This run uses the IHP SG13G2 PDK with a modified .lib file. The gates' delay, capacitance and power values were changed, so the results differ from those of the original IHP SG13G2. The other PDK files (.lef, .gds, wire RC) are unchanged.

`src/rtl/ncl_stage_sequencer_pkg.sv`:
```
// ncl_seq_pkg: shared types and helpers for the NCL stage sequencer.
//   state_e        sequencer FSM states
//   rail_complete  one dual-rail pair carries DATA (exactly one rail high)
//   rail_illegal   one dual-rail pair has both rails high
//   rr_pick        round-robin winner search starting at a pointer
package ncl_seq_pkg;

  localparam int unsigned MAX_REQ = 4;

  typedef enum logic [2:0] {
    RST_HOLD,
    IDLE,
    DATA,
    NULL,
    RESP,
    RECOVER
  } state_e;

  typedef struct packed {
    logic       found;
    logic [1:0] idx;
  } pick_t;

  function automatic logic rail_complete(input logic y1, input logic y0);
    return y1 ^ y0;
  endfunction

  function automatic logic rail_illegal(input logic y1, input logic y0);
    return y1 & y0;
  endfunction

  // First asserted request at or after ptr, wrapping modulo nreq.
  function automatic pick_t rr_pick(input logic [MAX_REQ-1:0] valid,
                                    input logic [1:0]         ptr,
                                    input int unsigned        nreq);
    pick_t       p;
    int unsigned idx;
    logic [1:0]  idx2;
    p = '0;
    for (int unsigned k = 0; k < MAX_REQ; k++) begin
      idx  = (int'(ptr) + k) % nreq;
      idx2 = idx[1:0];
      if (k < nreq && !p.found && valid[idx2]) begin
        p.found = 1'b1;
        p.idx   = idx2;
      end
    end
    return p;
  endfunction

endpackage

```
`src/rtl/ncl_stage_sequencer_sync2.sv`:
```
// ncl_sync2: two-flop synchronizer for signals arriving from the NCL stage.
//   clk, rst : sole clock, synchronous active-high reset (clears to 0)
//   d_i      : asynchronous input bus
//   q_o      : synchronized output bus
module ncl_sync2 #(
  parameter int unsigned W = 1
) (
  input  logic         clk,
  input  logic         rst,
  input  logic [W-1:0] d_i,
  output logic [W-1:0] q_o
);

  logic [W-1:0] meta_q;
  logic [W-1:0] sync_q;

  always_ff @(posedge clk) begin
    if (rst) begin
      meta_q <= '0;
      sync_q <= '0;
    end else begin
      meta_q <= d_i;
      sync_q <= meta_q;
    end
  end

  assign q_o = sync_q;

endmodule

```
`src/rtl/ncl_stage_sequencer.sv`:
```
// ncl_stage_sequencer: shares one NCL threshold-gate stage among NREQ
// synchronous requesters. Grants round-robin, drives the operand as a DATA
// wavefront, waits for completion, returns the stage to NULL and presents
// the single-rail result.
//   req_valid/req_data/req_ready        requester side (one-hot grant pulse)
//   stage_d1/stage_d0/stage_rsb         dual-rail operand and gate reset
//   stage_ko/stage_y1/stage_y0          asynchronous completion and result
//   rsp_valid/rsp_ready/rsp_data/rsp_id/rsp_err   response side
//   busy                                high in every state except IDLE
module ncl_stage_sequencer
  import ncl_seq_pkg::*;
#(
  parameter int unsigned NREQ    = 2,
  parameter int unsigned WIDTH   = 3,
  parameter int unsigned RWIDTH  = 1,
  parameter int unsigned TIMEOUT = 31,
  parameter int unsigned RST_CYC = 4
) (
  input  logic                    clk,
  input  logic                    rst,
  input  logic [NREQ-1:0]         req_valid,
  input  logic [NREQ*WIDTH-1:0]   req_data,
  output logic [NREQ-1:0]         req_ready,
  output logic [WIDTH-1:0]        stage_d1,
  output logic [WIDTH-1:0]        stage_d0,
  output logic                    stage_rsb,
  input  logic                    stage_ko,
  input  logic [RWIDTH-1:0]       stage_y1,
  input  logic [RWIDTH-1:0]       stage_y0,
  output logic                    rsp_valid,
  input  logic                    rsp_ready,
  output logic [RWIDTH-1:0]       rsp_data,
  output logic [$clog2(NREQ)-1:0] rsp_id,
  output logic                    rsp_err,
  output logic                    busy
);

  localparam int unsigned IDW = $clog2(NREQ);
  localparam int unsigned SW  = 2 * RWIDTH + 1;

  state_e            state_q, state_d;
  logic [4:0]        cnt_q, cnt_d;
  logic [IDW-1:0]    ptr_q, ptr_d;
  logic [WIDTH-1:0]  op_q, op_d;
  logic [IDW-1:0]    id_d;
  logic [RWIDTH-1:0] data_d;
  logic              err_d;
  logic [NREQ-1:0]   gnt_d;

  logic [SW-1:0]     sync_out;
  logic              ko_s;
  logic [RWIDTH-1:0] y1_s, y0_s;
  logic              all_cmp, any_ill, all_null;

  pick_t             pick;
  logic [IDW-1:0]    win;
  logic [NREQ-1:0]   gnt_v;
  logic [WIDTH-1:0]  op_sel;

  ncl_sync2 #(.W(SW)) u_sync (
    .clk (clk),
    .rst (rst),
    .d_i ({stage_ko, stage_y1, stage_y0}),
    .q_o (sync_out)
  );

  assign ko_s     = sync_out[SW-1];
  assign y1_s     = sync_out[2*RWIDTH-1:RWIDTH];
  assign y0_s     = sync_out[RWIDTH-1:0];
  assign all_null = ~|{y1_s, y0_s};

  always_comb begin
    all_cmp = 1'b1;
    any_ill = 1'b0;
    for (int unsigned i = 0; i < RWIDTH; i++) begin
      all_cmp &= rail_complete(y1_s[i], y0_s[i]);
      any_ill |= rail_illegal(y1_s[i], y0_s[i]);
    end
  end

  always_comb begin
    pick   = rr_pick(MAX_REQ'(req_valid), 2'(ptr_q), NREQ);
    win    = IDW'(pick.idx);
    gnt_v  = '0;
    op_sel = '0;
    for (int unsigned i = 0; i < NREQ; i++) begin
      if (IDW'(i) == win) begin
        gnt_v[i] = 1'b1;
        op_sel   = req_data[i*WIDTH +: WIDTH];
      end
    end
  end

  always_comb begin
    state_d = state_q;
    cnt_d   = '0;
    ptr_d   = ptr_q;
    op_d    = op_q;
    id_d    = rsp_id;
    data_d  = rsp_data;
    err_d   = rsp_err;
    gnt_d   = '0;
    case (state_q)
      RST_HOLD: begin
        if (cnt_q == 5'(RST_CYC - 1)) state_d = IDLE;
        else                          cnt_d   = cnt_q + 5'd1;
      end
      IDLE: begin
        if (pick.found) begin
          state_d = DATA;
          gnt_d   = gnt_v;
          op_d    = op_sel;
          id_d    = win;
          ptr_d   = (win == IDW'(NREQ - 1)) ? '0 : win + IDW'(1);
          data_d  = '0;
          err_d   = 1'b0;
        end
      end
      DATA: begin
        if (any_ill) begin
          state_d = RECOVER;
          err_d   = 1'b1;
          data_d  = '0;
        end else if (!ko_s && all_cmp) begin
          state_d = NULL;
          data_d  = y1_s;
        end else if (cnt_q == 5'(TIMEOUT - 1)) begin
          state_d = RECOVER;
          err_d   = 1'b1;
          data_d  = '0;
        end else begin
          cnt_d = cnt_q + 5'd1;
        end
      end
      NULL: begin
        if (ko_s && all_null) begin
          state_d = RESP;
        end else if (cnt_q == 5'(TIMEOUT - 1)) begin
          state_d = RECOVER;
          err_d   = 1'b1;
          data_d  = '0;
        end else begin
          cnt_d = cnt_q + 5'd1;
        end
      end
      RESP: begin
        if (rsp_valid && rsp_ready) state_d = IDLE;
      end
      RECOVER: begin
        if (cnt_q == 5'(RST_CYC - 1)) state_d = RESP;
        else                          cnt_d   = cnt_q + 5'd1;
      end
      default: state_d = RST_HOLD;
    endcase
  end

  // Outputs are registered from the next state so rails, grant and
  // gate reset change in the same cycle the FSM enters its new state.
  always_ff @(posedge clk) begin
    if (rst) begin
      state_q   <= RST_HOLD;
      cnt_q     <= '0;
      ptr_q     <= '0;
      op_q      <= '0;
      req_ready <= '0;
      stage_d1  <= '0;
      stage_d0  <= '0;
      stage_rsb <= 1'b0;
      rsp_valid <= 1'b0;
      rsp_data  <= '0;
      rsp_id    <= '0;
      rsp_err   <= 1'b0;
      busy      <= 1'b1;
    end else begin
      state_q   <= state_d;
      cnt_q     <= cnt_d;
      ptr_q     <= ptr_d;
      op_q      <= op_d;
      req_ready <= gnt_d;
      stage_d1  <= (state_d == DATA) ? op_d  : '0;
      stage_d0  <= (state_d == DATA) ? ~op_d : '0;
      stage_rsb <= !((state_d == RST_HOLD) || (state_d == RECOVER));
      rsp_valid <= (state_d == RESP);
      rsp_data  <= data_d;
      rsp_id    <= id_d;
      rsp_err   <= err_d;
      busy      <= (state_d != IDLE);
    end
  end

endmodule
```
`config.mk`:
```
export PLATFORM = ihp-sg13g2
export DESIGN_NAME = ncl_stage_sequencer
export DESIGN_NICKNAME = d
export VERILOG_FILES = /design/src/rtl/ncl_stage_sequencer_pkg.sv /design/src/rtl/ncl_stage_sequencer_sync2.sv /design/src/rtl/ncl_stage_sequencer.sv
export SDC_FILE = /design/constraint.sdc
export NUM_CORES = 1
export LEC_CHECK = 0
export BUFFER_PORTS_ARGS = -buffer_cell sg13g2_buf_2
export CAP_MARGIN = 20
export CORE_ASPECT_RATIO = 0.9
export CORE_MARGIN = 35
export CORE_UTILIZATION = 32
export CTS_BUF_LIST = sg13g2_buf_16
export DETAILED_ROUTE_END_ITERATION = 16
export GPL_ROUTABILITY_DRIVEN = 0
export LIB_FILES = /design/modified/sg13g2_stdcell_typ_1p20V_25C.lib
export SYNTH_ARGS = -nofsm -noshare
export SYNTH_HDL_FRONTEND = slang
export SYNTH_SLANG_ARGS = --single-unit
```
`constraint.sdc`:
```
create_clock -name clk -period 1.1 [get_ports clk]
set_clock_uncertainty 0.15 [all_clocks]
set_input_delay 0 -clock clk [delete_from_list [all_inputs] [get_ports clk]]
set_output_delay 0 -clock clk [all_outputs]
set_load 0.05 [all_outputs]
```
`ihp-sg13g2_excerpts/config.mk`:
```
# Some lines of ihp-sg13g2/config.mk
# A value set with ?= is a default, which the design's own settings replace.
export DONT_USE_CELLS += \
sg13g2_lgcp_1 \
sg13g2_sighold \
sg13g2_slgcp_1 \
sg13g2_dfrbp_2
export IO_PLACER_V ?= Metal2
export IO_PLACER_H ?= Metal3
export CORE_MARGIN ?= 17.5
export PLACE_DENSITY ?= 0.65
export MIN_ROUTING_LAYER    ?= Metal2
export MAX_ROUTING_LAYER    ?= Metal5
```
`ihp-sg13g2_excerpts/tech.lef`:
```
# Some lines of ihp-sg13g2/lef/sg13g2_tech.lef
LAYER Metal1
  TYPE ROUTING ;
  DIRECTION HORIZONTAL ;
  PITCH 0.42 ;
  WIDTH 0.16 ;
END Metal1
LAYER Metal2
  TYPE ROUTING ;
  DIRECTION VERTICAL ;
  PITCH 0.48 ;
  WIDTH 0.20 ;
END Metal2
LAYER Metal3
  TYPE ROUTING ;
  DIRECTION HORIZONTAL ;
  PITCH 0.42 ;
  WIDTH 0.20 ;
END Metal3
LAYER Metal4
  TYPE ROUTING ;
  DIRECTION VERTICAL ;
  PITCH 0.48 ;
  WIDTH 0.20 ;
END Metal4
LAYER Metal5
  TYPE ROUTING ;
  DIRECTION HORIZONTAL ;
  PITCH 0.42 ;
  WIDTH 0.20 ;
END Metal5
# Some lines of ihp-sg13g2/lef/sg13g2_stdcell.lef
SITE CoreSite
  CLASS CORE ;
  SIZE 0.48 BY 3.78 ;
END CoreSite
```
`ihp-sg13g2_excerpts/setRC.tcl`:
```
# Some lines of ihp-sg13g2/setRC.tcl
# kohm/um and pF/um, for estimates until the routed wires are extracted.
set_layer_rc -layer Metal2 -resistance 2.53519E-03 -capacitance 1.69121E-04
set_layer_rc -layer Metal3 -resistance 1.54329E-03 -capacitance 1.82832E-04
set_layer_rc -layer Metal4 -resistance 6.31424E-04 -capacitance 1.66454E-04
set_layer_rc -layer Metal5 -resistance 6.84051E-04 -capacitance 8.57431E-05
set_wire_rc -signal -resistance 2.07259E-03 -capacitance 1.73072E-04
set_wire_rc -clock -resistance 2.48603E-03 -capacitance 1.44812E-04
```
`ihp-sg13g2_excerpts/modified/cells.lib`:
```
/* Modified .lib (not the original IHP SG13G2 values) */
/* Excerpt of the modified library that the flow read. Cells: for some kinds of gate, the type with
   the most total area after synthesis of run 1. It also covers part of the worst setup path after
   layout of run 1. Some of that path's arcs have their delay table, with only the index points near
   the path's slews and loads. The other tables are samples, cut to their first index points.
   Everything else is left out. */
/* /design/modified/sg13g2_stdcell_typ_1p20V_25C.lib (modified) */
library (sg13g2_stdcell_typ_1p20V_25C) {
  delay_model : table_lookup;
  capacitive_load_unit (1,pf);
  leakage_power_unit : "1pW";
  time_unit : "1ns";
  voltage_unit : "1V";
  nom_voltage : 1.2;
  power_lut_template (POWER_7x7ds1) {
    variable_1 : input_transition_time;
    variable_2 : total_output_net_capacitance;
  }
  lu_table_template (TIMING_DELAY_7x7ds1) {
    variable_1 : input_net_transition;
    variable_2 : total_output_net_capacitance;
  }
  power_lut_template (passive_POWER_7x1ds1) {
    variable_1 : input_transition_time;
  }
  cell (sg13g2_a21oi_1) {
    area : 9.072;
    cell_leakage_power : 113.332;
    pin (Y) {
      direction : "output";
      function : "!((A1*A2)+B1)";
      timing () {
        related_pin : "A2";
        timing_sense : negative_unate;
        timing_type : combinational;
        cell_rise (TIMING_DELAY_7x7ds1) {
          index_1 ("0.0186, 0.0966");
          index_2 ("0.001, 0.0234");
          values ( \
            "0.0357146, 0.121193", \
            "0.0540309, 0.142764" \
          );
        }
      }
      internal_power () {
        related_pin : "B1";
        rise_power (POWER_7x7ds1) {
          index_1 ("0.0186, 0.0966, 0.174");
          index_2 ("0.001, 0.0234");
          values ( \
            "0.00160949, 0.00193062", \
            "0.00156683, 0.00175201", \
            "0.00167735, 0.00169707" \
          );
        }
      }
    }
    pin (A1) {
      direction : "input";
      capacitance : 0.00232072;
      rise_capacitance : 0.00229916;
      fall_capacitance : 0.00234228;
    }
    pin (A2) {
      direction : "input";
      capacitance : 0.00234811;
      rise_capacitance : 0.00238378;
      fall_capacitance : 0.00231243;
    }
    pin (B1) {
      direction : "input";
      capacitance : 0.00221628;
      rise_capacitance : 0.00227058;
      fall_capacitance : 0.002162;
    }
  }
  cell (sg13g2_and2_1) {
    area : 9.072;
    cell_leakage_power : 290.357;
    pin (X) {
      direction : "output";
      function : "(A*B)";
      timing () {
        related_pin : "A";
        timing_sense : positive_unate;
        timing_type : combinational;
        cell_rise (TIMING_DELAY_7x7ds1) {
          index_1 ("0.0186, 0.0966");
          index_2 ("0.001, 0.0234, 0.039");
          values ( \
            "0.0470712, 0.0959082, 0.126937", \
            "0.0699259, 0.119454, 0.150429" \
          );
        }
      }
    }
    pin (A) {
      direction : "input";
      capacitance : 0.0022883;
      rise_capacitance : 0.00228993;
      fall_capacitance : 0.00228667;
    }
    pin (B) {
      direction : "input";
      capacitance : 0.00228251;
      rise_capacitance : 0.00233055;
      fall_capacitance : 0.00223447;
    }
  }
  cell (sg13g2_buf_1) {
    area : 7.2576;
    pin (X) {
      direction : "output";
      function : "A";
      timing () {
        related_pin : "A";
        timing_sense : positive_unate;
        timing_type : combinational;
        cell_fall (TIMING_DELAY_7x7ds1) {
          index_1 ("0.0186, 0.0966");
          index_2 ("0.001, 0.0234, 0.039");
          values ( \
            "0.0331999, 0.0679713, 0.0899476", \
            "0.0538532, 0.0895457, 0.111564" \
          );
        }
      }
    }
    pin (A) {
      direction : "input";
      capacitance : 0.00181071;
      rise_capacitance : 0.00183418;
      fall_capacitance : 0.00178724;
    }
  }
  cell (sg13g2_buf_4) {
    area : 14.5152;
    cell_leakage_power : 735.432;
    pin (X) {
      direction : "output";
      function : "A";
    }
    pin (A) {
      direction : "input";
      capacitance : 0.00296172;
      rise_capacitance : 0.00308736;
      fall_capacitance : 0.00283609;
    }
  }
  cell (sg13g2_dfrbpq_1) {
    area : 48.9888;
    cell_leakage_power : 770.879;
    pin (Q) {
      direction : "output";
      function : "IQ";
      timing () {
        related_pin : "CLK";
        timing_sense : non_unate;
        timing_type : rising_edge;
        cell_fall (TIMING_DELAY_7x7ds1) {
          index_1 ("0.0186, 0.0966, 0.174");
          index_2 ("0.001, 0.0234, 0.039");
          values ( \
            "0.126514, 0.171477, 0.199859", \
            "0.157353, 0.202419, 0.230914", \
            "0.178085, 0.223128, 0.251592" \
          );
        }
      }
    }
    pin (CLK) {
      direction : "input";
      capacitance : 0.00204956;
      rise_capacitance : 0.00219732;
      fall_capacitance : 0.00187718;
      internal_power () {
        rise_power (passive_POWER_7x1ds1) {
          index_1 ("0.0186, 0.0966, 0.174");
          values ( \
            "0.0123724, 0.0119398, 0.0119693" \
          );
        }
      }
    }
    pin (D) {
      direction : "input";
      capacitance : 0.00105052;
      rise_capacitance : 0.00104305;
      fall_capacitance : 0.00105799;
    }
    pin (RESET_B) {
      direction : "input";
      capacitance : 0.00376413;
      rise_capacitance : 0.00377148;
      fall_capacitance : 0.003758;
    }
    ff (IQ,IQN) {
      clear : "RESET_B'";
      clocked_on : "CLK";
      next_state : "D";
    }
  }
  cell (sg13g2_inv_2) {
    area : 7.2576;
    cell_leakage_power : 255.691;
    pin (Y) {
      direction : "output";
      function : "!(A)";
      timing () {
        related_pin : "A";
        timing_sense : negative_unate;
        timing_type : combinational;
        cell_rise (TIMING_DELAY_7x7ds1) {
          index_1 ("0.0186, 0.0966");
          index_2 ("0.001, 0.0468, 0.078");
          values ( \
            "0.0134113, 0.0632266, 0.0956617", \
            "0.0252476, 0.095037, 0.128773" \
          );
        }
      }
    }
    pin (A) {
      direction : "input";
      capacitance : 0.00402916;
      rise_capacitance : 0.00410124;
      fall_capacitance : 0.00395708;
    }
  }
  cell (sg13g2_mux2_1) {
    area : 18.144;
    cell_leakage_power : 450.8;
    pin (X) {
      direction : "output";
      function : "(!S*A0)+(S*A1)";
      timing () {
        related_pin : "A0";
        timing_sense : positive_unate;
        timing_type : combinational;
        cell_rise (TIMING_DELAY_7x7ds1) {
          index_1 ("0.0186, 0.0966");
          index_2 ("0.001, 0.0234, 0.039");
          values ( \
            "0.0715415, 0.135491, 0.175688", \
            "0.103701, 0.167952, 0.208236" \
          );
        }
      }
    }
    pin (A0) {
      direction : "input";
      capacitance : 0.00286397;
      rise_capacitance : 0.0029077;
      fall_capacitance : 0.00282022;
    }
    pin (A1) {
      direction : "input";
      capacitance : 0.00297115;
      rise_capacitance : 0.00301471;
      fall_capacitance : 0.00292759;
    }
    pin (S) {
      direction : "input";
      capacitance : 0.00520182;
      rise_capacitance : 0.00524949;
      fall_capacitance : 0.00515415;
    }
  }
  cell (sg13g2_nand2_1) {
    area : 7.2576;
    cell_leakage_power : 127.556;
    pin (Y) {
      direction : "output";
      function : "!(A*B)";
    }
    pin (A) {
      direction : "input";
      capacitance : 0.00236646;
      rise_capacitance : 0.00240066;
      fall_capacitance : 0.00233226;
    }
    pin (B) {
      direction : "input";
      capacitance : 0.00244206;
      rise_capacitance : 0.00253874;
      fall_capacitance : 0.00234536;
    }
  }
  cell (sg13g2_nand2_2) {
    area : 10.8864;
    pin (Y) {
      direction : "output";
      function : "!(A*B)";
      timing () {
        related_pin : "A";
        timing_sense : negative_unate;
        timing_type : combinational;
        cell_fall (TIMING_DELAY_7x7ds1) {
          index_1 ("0.0186, 0.0966");
          index_2 ("0.001, 0.0468, 0.078");
          values ( \
            "0.0222072, 0.10279, 0.155988", \
            "0.0389314, 0.135908, 0.189753" \
          );
        }
      }
    }
    pin (A) {
      direction : "input";
      capacitance : 0.00458513;
      rise_capacitance : 0.00466106;
      fall_capacitance : 0.0045092;
    }
    pin (B) {
      direction : "input";
      capacitance : 0.00468477;
      rise_capacitance : 0.00488089;
      fall_capacitance : 0.00448864;
    }
  }
  cell (sg13g2_nor2_1) {
    area : 7.2576;
    cell_leakage_power : 132.678;
    pin (Y) {
      direction : "output";
      function : "!(A+B)";
      timing () {
        related_pin : "B";
        timing_sense : negative_unate;
        timing_type : combinational;
        cell_fall (TIMING_DELAY_7x7ds1) {
          index_1 ("0.0186, 0.0966");
          index_2 ("0.001, 0.0234");
          values ( \
            "0.0144795, 0.0486688", \
            "0.0285097, 0.0790555" \
          );
        }
      }
      internal_power () {
        related_pin : "B";
        rise_power (POWER_7x7ds1) {
          index_1 ("0.0186, 0.0966");
          index_2 ("0.001, 0.0234, 0.039");
          values ( \
            "0.00227585, 0.00270153, 0.00270408", \
            "0.00219086, 0.00244346, 0.00247965" \
          );
        }
      }
    }
    pin (A) {
      direction : "input";
      capacitance : 0.00218929;
      rise_capacitance : 0.00216877;
      fall_capacitance : 0.00220981;
    }
    pin (B) {
      direction : "input";
      capacitance : 0.00210172;
      rise_capacitance : 0.00215479;
      fall_capacitance : 0.00204864;
    }
  }
  cell (sg13g2_nor2_2) {
    area : 10.8864;
    pin (Y) {
      direction : "output";
      function : "!(A+B)";
      timing () {
        related_pin : "B";
        timing_sense : negative_unate;
        timing_type : combinational;
        cell_rise (TIMING_DELAY_7x7ds1) {
          index_1 ("0.0186, 0.0966, 0.174");
          index_2 ("0.001, 0.0234");
          values ( \
            "0.0205002, 0.0655494", \
            "0.034046, 0.0879397", \
            "0.0410164, 0.106665" \
          );
        }
      }
    }
    pin (A) {
      direction : "input";
      capacitance : 0.00417839;
      rise_capacitance : 0.00414547;
      fall_capacitance : 0.00421131;
    }
    pin (B) {
      direction : "input";
      capacitance : 0.00403511;
      rise_capacitance : 0.00414081;
      fall_capacitance : 0.00392941;
    }
  }
  cell (sg13g2_o21ai_1) {
    area : 9.072;
    cell_leakage_power : 138.038;
    pin (Y) {
      direction : "output";
      function : "!((A1+A2)*B1)";
      timing () {
        related_pin : "A1";
        timing_sense : negative_unate;
        timing_type : combinational;
        cell_rise (TIMING_DELAY_7x7ds1) {
          index_1 ("0.0186, 0.0966");
          index_2 ("0.001, 0.0234, 0.039");
          values ( \
            "0.0588205, 0.196792, 0.291266", \
            "0.0839065, 0.225308, 0.320031" \
          );
        }
      }
    }
    pin (A1) {
      direction : "input";
      capacitance : 0.00367499;
      rise_capacitance : 0.00377596;
      fall_capacitance : 0.00357402;
    }
    pin (A2) {
      direction : "input";
      capacitance : 0.00364125;
      rise_capacitance : 0.00384502;
      fall_capacitance : 0.00343749;
    }
    pin (B1) {
      direction : "input";
      capacitance : 0.0034985;
      rise_capacitance : 0.00359659;
      fall_capacitance : 0.00340041;
    }
  }
  cell (sg13g2_or3_1) {
    area : 12.7008;
    cell_leakage_power : 124.361;
    pin (X) {
      direction : "output";
      function : "(A+B+C)";
      timing () {
        related_pin : "A";
        timing_sense : positive_unate;
        timing_type : combinational;
        cell_rise (TIMING_DELAY_7x7ds1) {
          index_1 ("0.0186, 0.0966, 0.174");
          index_2 ("0.001, 0.0234");
          values ( \
            "0.0406705, 0.0832841", \
            "0.0664285, 0.109291", \
            "0.0839406, 0.127491" \
          );
        }
      }
    }
    pin (A) {
      direction : "input";
      capacitance : 0.0025164;
      rise_capacitance : 0.00252667;
      fall_capacitance : 0.00250615;
    }
    pin (B) {
      direction : "input";
      capacitance : 0.0024518;
      rise_capacitance : 0.00248745;
      fall_capacitance : 0.00241615;
    }
    pin (C) {
      direction : "input";
      capacitance : 0.00233099;
      rise_capacitance : 0.00242441;
      fall_capacitance : 0.00223758;
    }
  }
  cell (sg13g2_tiehi) {
    area : 7.2576;
    cell_leakage_power : 87.6798;
    pin (L_HI) {
      direction : "output";
      function : "1";
    }
  }
  cell (sg13g2_xnor2_1) {
    area : 14.5152;
    cell_leakage_power : 278.517;
    pin (Y) {
      direction : "output";
      function : "!(A^B)";
      timing () {
        related_pin : "A";
        timing_sense : non_unate;
        timing_type : combinational;
        cell_rise (TIMING_DELAY_7x7ds1) {
          index_1 ("0.0186, 0.0966");
          index_2 ("0.001, 0.0234");
          values ( \
            "0.0647314, 0.221834", \
            "0.097506, 0.260114" \
          );
        }
      }
    }
    pin (A) {
      direction : "input";
      capacitance : 0.00573423;
      rise_capacitance : 0.00576808;
      fall_capacitance : 0.00570037;
    }
    pin (B) {
      direction : "input";
      capacitance : 0.00519008;
      rise_capacitance : 0.0052118;
      fall_capacitance : 0.00516835;
    }
  }
}
```
# results with the modified .lib
Cells and area after synthesis of run 1, for the excerpt's cell types
Cells by type: dfrbpq_1 (number 32, total area 1567.6 µm²); nor2_1 (number 17, total area 123.4 µm²); a21oi_1 (number 13, total area 117.9 µm²); nand2_1 (number 13, total area 94.3 µm²); and2_1 (number 7, total area 63.5 µm²); or3_1 (number 4, total area 50.8 µm²); o21ai_1 (number 5, total area 45.4 µm²); nor2_2 (number 3, total area 32.7 µm²); buf_4 (number 2, total area 29.0 µm²); xnor2_1 (number 2, total area 29.0 µm²); nand2_2 (number 2, total area 21.8 µm²); mux2_1 (number 1, total area 18.1 µm²); buf_1 (number 1, total area 7.3 µm²); inv_2 (number 1, total area 7.3 µm²); tiehi (number 1, total area 7.3 µm²); types not in the excerpt (16) (number 49, total area 538.8 µm²); all cells (number 153, total area 2754.2 µm²).

Slew, load and delay along the final worst setup path of run 1
With extracted wires. A load is pins plus wire; the timer also models wire resistance, so a delay can differ from the table's value at that load.

Kind: register -> register. Launch clock arrival: 0.0905 ns.

Arcs: dfrbpq_1 (arc CLK->Q, transitions rise->fall, input wire delay 0.0000 ns, input slew 0.0114 ns, load capacitance 0.0262 pF, cell delay 0.1735 ns, arrival at the output 0.2640 ns); nand2b_1 (arc A_N->Y, transitions fall->fall, input wire delay 0.0003 ns, input slew 0.0707 ns, load capacitance 0.0132 pF, cell delay 0.1094 ns, arrival at the output 0.3738 ns); nor2_2 (arc B->Y, transitions fall->rise, input wire delay 0.0001 ns, input slew 0.0738 ns, load capacitance 0.0215 pF, cell delay 0.0770 ns, arrival at the output 0.4509 ns); nand2_2 (arc A->Y, transitions rise->fall, input wire delay 0.0002 ns, input slew 0.0725 ns, load capacitance 0.0154 pF, cell delay 0.0626 ns, arrival at the output 0.5136 ns); buf_1 (arc A->X, transitions fall->fall, input wire delay 0.0001 ns, input slew 0.0509 ns, load capacitance 0.0145 pF, cell delay 0.0628 ns, arrival at the output 0.5765 ns); a21oi_1 (arc A2->Y, transitions fall->rise, input wire delay 0.0002 ns, input slew 0.0339 ns, load capacitance 0.0031 pF, cell delay 0.0474 ns, arrival at the output 0.6242 ns); nor2_1 (arc B->Y, transitions rise->fall, input wire delay 0.0000 ns, input slew 0.0376 ns, load capacitance 0.0028 pF, cell delay 0.0210 ns, arrival at the output 0.6452 ns); dlygate4sd3_1 (arc A->X, transitions fall->fall, input wire delay 0.0000 ns, input slew 0.0154 ns, load capacitance 0.0026 pF, cell delay 0.2285 ns, arrival at the output 0.8738 ns).

Data arrival time: 0.8738 ns. Data required time: 0.9446 ns. Slack: 0.0709 ns.

# results with the modified .lib
==> impl_metrics.py, run 1 <==
metrics = {
    "status": {
        "status": "completed",
    },
    "power": {
        "seqPwrFrac_pct": 52.7,
        "p_sw_mw": 0.438,
        "switching_share_pct": 12.6,
        "p_leak_nw": 458,
        "ir_worst_vdd_mv": 5.11,
        "power_density_mw_per_mm2": 909,
        "power.internal_mw": 3.05,
        "p_comb_share_pct": 5.1,
        "p_clk_share_pct": 42.2,
    },
    "global_routing": {
        "grt_antenna_before_repair": 0,
        "grt_use_metal3_pct": 4.74,
        "grtUsageTotal_pct": 2.75,
        "grt_use_metal2_pct": 6.46,
        "grt_pass1_wl_um": 7910,
        "grt_overflow": 0,
        "grt_start_max_net_pins": 9,
        "grt_pass1_vias": 1267,
        "busiest_layer": "Metal2",
        "grtUsagemetal4_pct": 0,
    },
    "layout": {
        "fin_nets": 251,
        "drive_gt1_share_pct": 19.6,
        "fin_area_mm2": 0.00384,
        "fillCellCount": 477,
        "fin_cells": 235,
        "diodes": 0,
        "syn_to_final_growth_pct": 39.5,
        "final_cell_mix": "dfrbpq_1, tiehi, buf_2",
    },
    "cts": {
        "numCtsBuffers": 9,
        "cts_setup_buffers": 0,
        "clockBufferDepth": 2,
        "cts.sinks": 32,
        "clk_pin_slew_ns": 0.01,
        "htree_levels": 3,
        "cts_tree": "built",
        "clk_latency_ns": 0.09,
        "clockRootBuffer": "buf_16",
    },
    "drt": {
        "vias_per_cell": 5.06,
        "final_antenna_net_count": 0,
        "routedWlPerCell_um": 21.7,
        "drt_iter0_markers": 37,
        "first_pass_iters": 4,
        "finalWirelength_um": 5100,
        "drc": 0,
        "vias": 1189,
    },
    "placed_design": {
        "postPlaceCellArea_mm2": 0.00320,
        "hpwl_um": 3950,
        "io_buffers": 27,
        "placedCellCount": 212,
    },
    "timing": {
        "fmax_mhz": 972,
        "relSlewSlack_pct": 94.8,
        "finalSetupViolCount": 0,
        "fin_setup_tns_ns": 0,
        "rsz0062_at_grt": "no",
        "timing.final.crit_share_pct": 93.6,
        "drv_slew": 0,
        "finalHoldViolCount": 0,
        "drv_fanout": 0,
        "fin_crit_ns": 1.03,
        "worstMarginPinSlew_ns": 0.130,
    },
    "floorplanning": {
        "ioPinCount": 28,
        "rows": 22,
        "initial_core_util_pct": 34.0,
        "core_area_mm2": 0.00810,
        "die_y_um": 158,
        "tap_cells": 0,
        "fp.dieArea_mm2": 0.0265,
        "die_w_um": 168,
    },
    "critical_path": {
        "crit_chain": "nand2b_1, nor2_2, nand2_2, buf_1, a21oi_1, nor2_1, dlygate4sd3_1",
        "slowest_stage": "dlygate4sd3_1",
        "path_delay_family": "buffers and inverters",
        "critPathBufInv": 2,
        "cp_data_required_time_ns": 0.94,
        "critPathLaunch": "state_q[1]",
        "critPathKind": "reg -> reg",
        "critPathMaxFanout": 7,
        "max_stage_delay_ns": 0.23,
        "cp-end-kind": "register",
        "cp.arrival_ns": 0.87,
        "startpoint_type": "register",
        "rr_startpoint": "state_q[1]",
    },
    "yosys": {
        "ys_seq_area_share_pct": 56.9,
        "synth.avg_cell_area_um2": 18.0,
        "syn_inst": 153,
        "yosysWarnings": 1,
        "ys_types": 31,
        "ys_ff_latch": 32,
        "syn_area_mm2": 0.00275,
    },
    "hold_path": {
        "min_from": "u_sync.meta_q[0]",
        "hold_class": "reg -> reg",
    },
    "run": {
        "cap_violations": 0,
    },
}
routing by layer:
layer	vias up	wire length, um	part of all wire [%]
Metal1	676	-	-
Metal3	13	2360	46
Metal4	0	82	1.6
Metal5	-	0	0
Metal2	500	2660	52
what timing repair did:
item                                    CTS  global route
gates resized for setup                   0             1
endpoints found under the hold margin    24             0
endpoints found under the setup margin    0             1
hold buffers                             14             0
power by group through the flow:
stage / clock network, mW / registers [mW] / logic [mW]
final: 1.47 / 1.84 / 0.178
after global routing: 1.55 / 1.84 / 0.197
after CTS: 1.50 / 1.84 / 0.177
after detailed placement: 0 / 1.85 / 0.149
after global placement: 0 / 1.85 / 0.148
after floorplan: 0 / 1.86 / 0.0864
synth_stat cells:
cell type,number,area [um^2]
a21o_1,3,38.1
mux2_1,1,18.1
nor2_1,17,123
a221oi_1,2,29.0
nand2_2,2,21.8
or2_1,3,27.2
nand3b_1,3,38.1
tiehi,1,7.26
a21oi_1,13,118
nor2b_1,11,99.8
nor4_2,1,21.8
xnor2_1,2,29.0
or2_2,1,10.9
and3_1,3,38.1
inv_2,1,7.26
xor2_1,2,29.0
buf_8,1,23.6
nand4_1,2,21.8
dfrbpq_1,32,1570
buf_4,2,29.0
nand2_1,13,94.3
o21ai_1,5,45.4
nor2_2,3,32.7
or3_1,4,50.8
and2_1,7,63.5
nor3_1,3,27.2
nand3_1,4,36.3
a22oi_1,1,10.8
a21o_2,1,14.5
nand2b_1,8,72.6
buf_1,1,7.26
metrics by stage:
| stage | power [mW] | setup WS (ns) | hold slack (ns) | util, % |
|---|---|---|---|---|
| after global placement | 1.99 | 0.180 | -0.0497 | 39.5 |
| after CTS | 3.52 | 0.0526 | 0.0338 | 47.4 |
| final | 3.49 | 0.0709 | 0.0369 | 47.4 |
| after floorplan | 1.95 | 0.218 | -0.0868 | - |
| after global routing | 3.59 | 0.0152 | 0.0364 | 47.4 |
| after detailed placement | 2.00 | 0.138 | -0.0498 | 39.5 |
final timing paths:
| path | slack (ns) | cells past startpoint | to |
|---|---|---|---|
| max | 0.07 | 7 | rsp_id |
| min | 0.04 | 1 | u_sync.q_o[0] |
| max reg2reg | 0.07 | 7 | rsp_id |
| min reg2reg | 0.04 | 1 | u_sync.q_o[0] |
layout make-up:
cell class | instances | area, um^2 | share of cell area (%)
tie cells | 32 | 232 | 6.05
multi-input cells | 115 | 1120 | 29.1
flip-flops and latches | 32 | 1570 | 40.8
inverters | 1 | 7.26 | 0.189
clock buffers | 9 | 408 | 10.6
repair buffers | 46 | 510 | 13.3
registers in the layout, indices dropped and copies added (netlist names), 2 cells and up:
signal	cells
stage_d0	3
state_q	3
u_sync.q_o	3
u_sync.meta_q	3
cnt_q	5
stage_d1	3
req_ready	2
op_q	3
cell families (layout without fill, tap and decap cells):
family          count (synthesis)  in the layout  share of synthesized area (%)
compound gates                 25             25                           9.29
xor+xnor                        4              4                           2.11
buf+inv                         5             56                           2.44
flops                          32             32                           56.9
mux                             1              1                          0.659
other cells                     1             32                          0.264
simple gates                   85             85                           28.3
Note: power is estimated with default switching activity, not from simulation.
==> inputs of run 2 (changes only) <==
--- a/config.mk
+++ b/config.mk
@@ -14,6 +14,7 @@
 export DETAILED_ROUTE_END_ITERATION = 16
 export GPL_ROUTABILITY_DRIVEN = 0
 export LIB_FILES = /design/modified/sg13g2_stdcell_typ_1p20V_25C.lib
+export SETUP_SLACK_MARGIN = 0.1
 export SYNTH_ARGS = -nofsm -noshare
 export SYNTH_HDL_FRONTEND = slang
 export SYNTH_SLANG_ARGS = --single-unit
# results with the modified .lib
==> run 2 against run 1 <==
Against the previous run: power about the same; register-to-register slack better by 0.099 ns; largest cell class unchanged; clock-buffer cell count unchanged.
==> impl_metrics.py, run 2 (synthesis gave the netlist of run 1 again) <==
metrics = {
    "status": {
        "status": "completed",
    },
    "critical_path": {
        "cp_data_required_time_ns": 0.94,
        "r2r_slack_ns": 0.17,
        "max_stage_delay_ns": 0.17,
        "critPathBufInv": 2,
        "rr_worst_depth": 7,
        "critPathMaxFanout": 7,
        "startpoint_type": "register",
        "critPathKind": "reg -> reg",
        "slowest_stage": "dfrbpq_1",
        "rr_startpoint": "state_q[0]",
        "timing.rr.end": "stage_d0[1]",
        "cp-end-kind": "register",
        "crit_chain": "buf_1, nand3_1, nand3_1, buf_1, a21o_2, or3_1, nor2b_1",
        "cp-endpoint": "stage_d0[1]",
        "cp.arrival_ns": 0.77,
        "path_delay_family": "simple AND/OR/NAND/NOR gates",
        "crit_cells": 7,
        "critPathLaunch": "state_q[0]",
    },
    "floorplanning": {
        "ioPinCount": 28,
        "initial_core_util_pct": 34.0,
        "core_area_mm2": 0.00810,
        "rows": 22,
        "fp.dieArea_mm2": 0.0265,
        "tap_cells": 0,
        "die_w_um": 168,
        "die_y_um": 158,
    },
    "global_routing": {
        "grt_pass1_wl_um": 7860,
        "grt_start_max_net_pins": 9,
        "grt_overflow": 0,
        "grtUsageTotal_pct": 2.74,
        "grt_pass1_vias": 1258,
        "grt_antenna_before_repair": 0,
    },
    "drt": {
        "first_pass_iters": 4,
        "final_antenna_net_count": 0,
        "highest_layer": "Metal4",
        "drt_iter0_markers": 36,
        "wl_metal4_um": 38,
        "vias_per_cell": 4.99,
        "finalWirelength_um": 5110,
        "drc": 0,
        "routedWlPerCell_um": 21.6,
        "wl_metal3_um": 2360,
        "drt-metal2-wl_um": 2710,
        "vias": 1182,
    },
    "timing": {
        "fmax_mhz": 1070,
        "relSlewSlack_pct": 94.8,
        "timing.final.crit_share_pct": 84.6,
        "drv_slew": 0,
        "rsz0062_at_grt": "no",
        "fin_crit_ns": 0.931,
        "finalSetupViolCount": 0,
        "finalHoldViolCount": 0,
        "worstMarginPinSlew_ns": 0.131,
        "layout_setup_ws_ns": 0.169,
        "fin_setup_tns_ns": 0,
        "drv_fanout": 0,
    },
    "layout": {
        "drive_gt1_share_pct": 19.0,
        "fin_cells": 237,
        "final_cell_mix": "dfrbpq_1, tiehi, buf_2",
        "syn_to_final_growth_pct": 39.5,
        "multiInputGateArea_mm2": 0.00111,
        "diodes": 0,
        "top_register": "cnt_q",
        "fin_nets": 253,
        "fillCellCount": 476,
        "regArea_mm2": 0.00157,
        "largest_reg_flops": 5,
        "final_util_pct": 47.4,
    },
    "power": {
        "p_leak_nw": 458,
        "p_clk_share_pct": 42.2,
        "ir_worst_vdd_mv": 5.11,
        "switching_share_pct": 12.6,
        "power_density_mw_per_mm2": 908,
        "seqPwrFrac_pct": 52.7,
        "finalPower_mw": 3.49,
        "power.internal_mw": 3.05,
        "p_comb_share_pct": 5.1,
        "p_sw_mw": 0.439,
    },
    "cts": {
        "cts.sinks": 32,
        "numCtsBuffers": 9,
        "htree_levels": 3,
        "clk_pin_slew_ns": 0.01,
        "clk_latency_ns": 0.09,
        "cts_tree": "built",
        "clockBufferDepth": 2,
        "ctsResizeCount": 0,
        "clockRootBuffer": "buf_16",
    },
    "placed_design": {
        "placedCellCount": 212,
        "post-place-ws_ns": 0.138,
        "io_buffers": 27,
        "hpwl_um": 3950,
    },
    "run": {
        "cap_violations": 0,
    },
    "hold_path": {
        "hold_class": "reg -> reg",
        "min_from": "u_sync.meta_q[0]",
    },
}
## run 2: worst min path at each step
stage                                   to  slack (ns)  cells after the start
after floorplan           u_sync.meta_q[0]       -0.09                      1
after global placement    u_sync.meta_q[0]       -0.05                      2
after detailed placement  u_sync.meta_q[2]       -0.05                      2
after CTS                    u_sync.q_o[0]        0.03                      1
after global routing         u_sync.q_o[0]        0.04                      1
final                        u_sync.q_o[0]        0.04                      1
## run 2: timing repair
item,4_1_cts,5_1_grt
hold endpoints to repair,24,0
setup buffers,0,3
endpoints found under the setup margin,0,6
hold buffers,13,0
## run 2: power by group through the flow
| stage | Sequential [mW] | Clock [mW] | Combinational (mW) |
|---|---|---|---|
| 3_3_place_gp | 1.85 | 0 | 0.148 |
| 6_report | 1.84 | 1.47 | 0.178 |
| 2_1_floorplan | 1.86 | 0 | 0.0864 |
| 5_1_grt | 1.84 | 1.55 | 0.196 |
| 3_5_place_dp | 1.85 | 0 | 0.149 |
| 4_1_cts | 1.84 | 1.50 | 0.176 |
## run 2: area by class of cell
| type | count | area share, % |
|---|---|---|
| tie | 32 | 6.04 |
| sequential | 32 | 40.8 |
| multi-input combinational | 115 | 28.9 |
| inverter | 1 | 0.189 |
| timing repair buffer | 48 | 13.4 |
| clock buffer | 9 | 10.6 |
## run 2: metal layers
| layer | up-vias | GRT usage [%] |
|---|---|---|
| Metal5 | - | 0 |
| Metal4 | 0 | 0 |
| Metal3 | 5 | 4.72 |
| Metal2 | 498 | 6.43 |
| Metal1 | 679 | - |
## run 2: per-stage QoR
step | hold WS [ns] | cell area, um^2
after floorplan | -0.0868 | 2980
after global routing | 0.0364 | 3840
after detailed placement | -0.0498 | 3200
after CTS | 0.0338 | 3820
after global placement | -0.0497 | 3200
final | 0.0370 | 3840
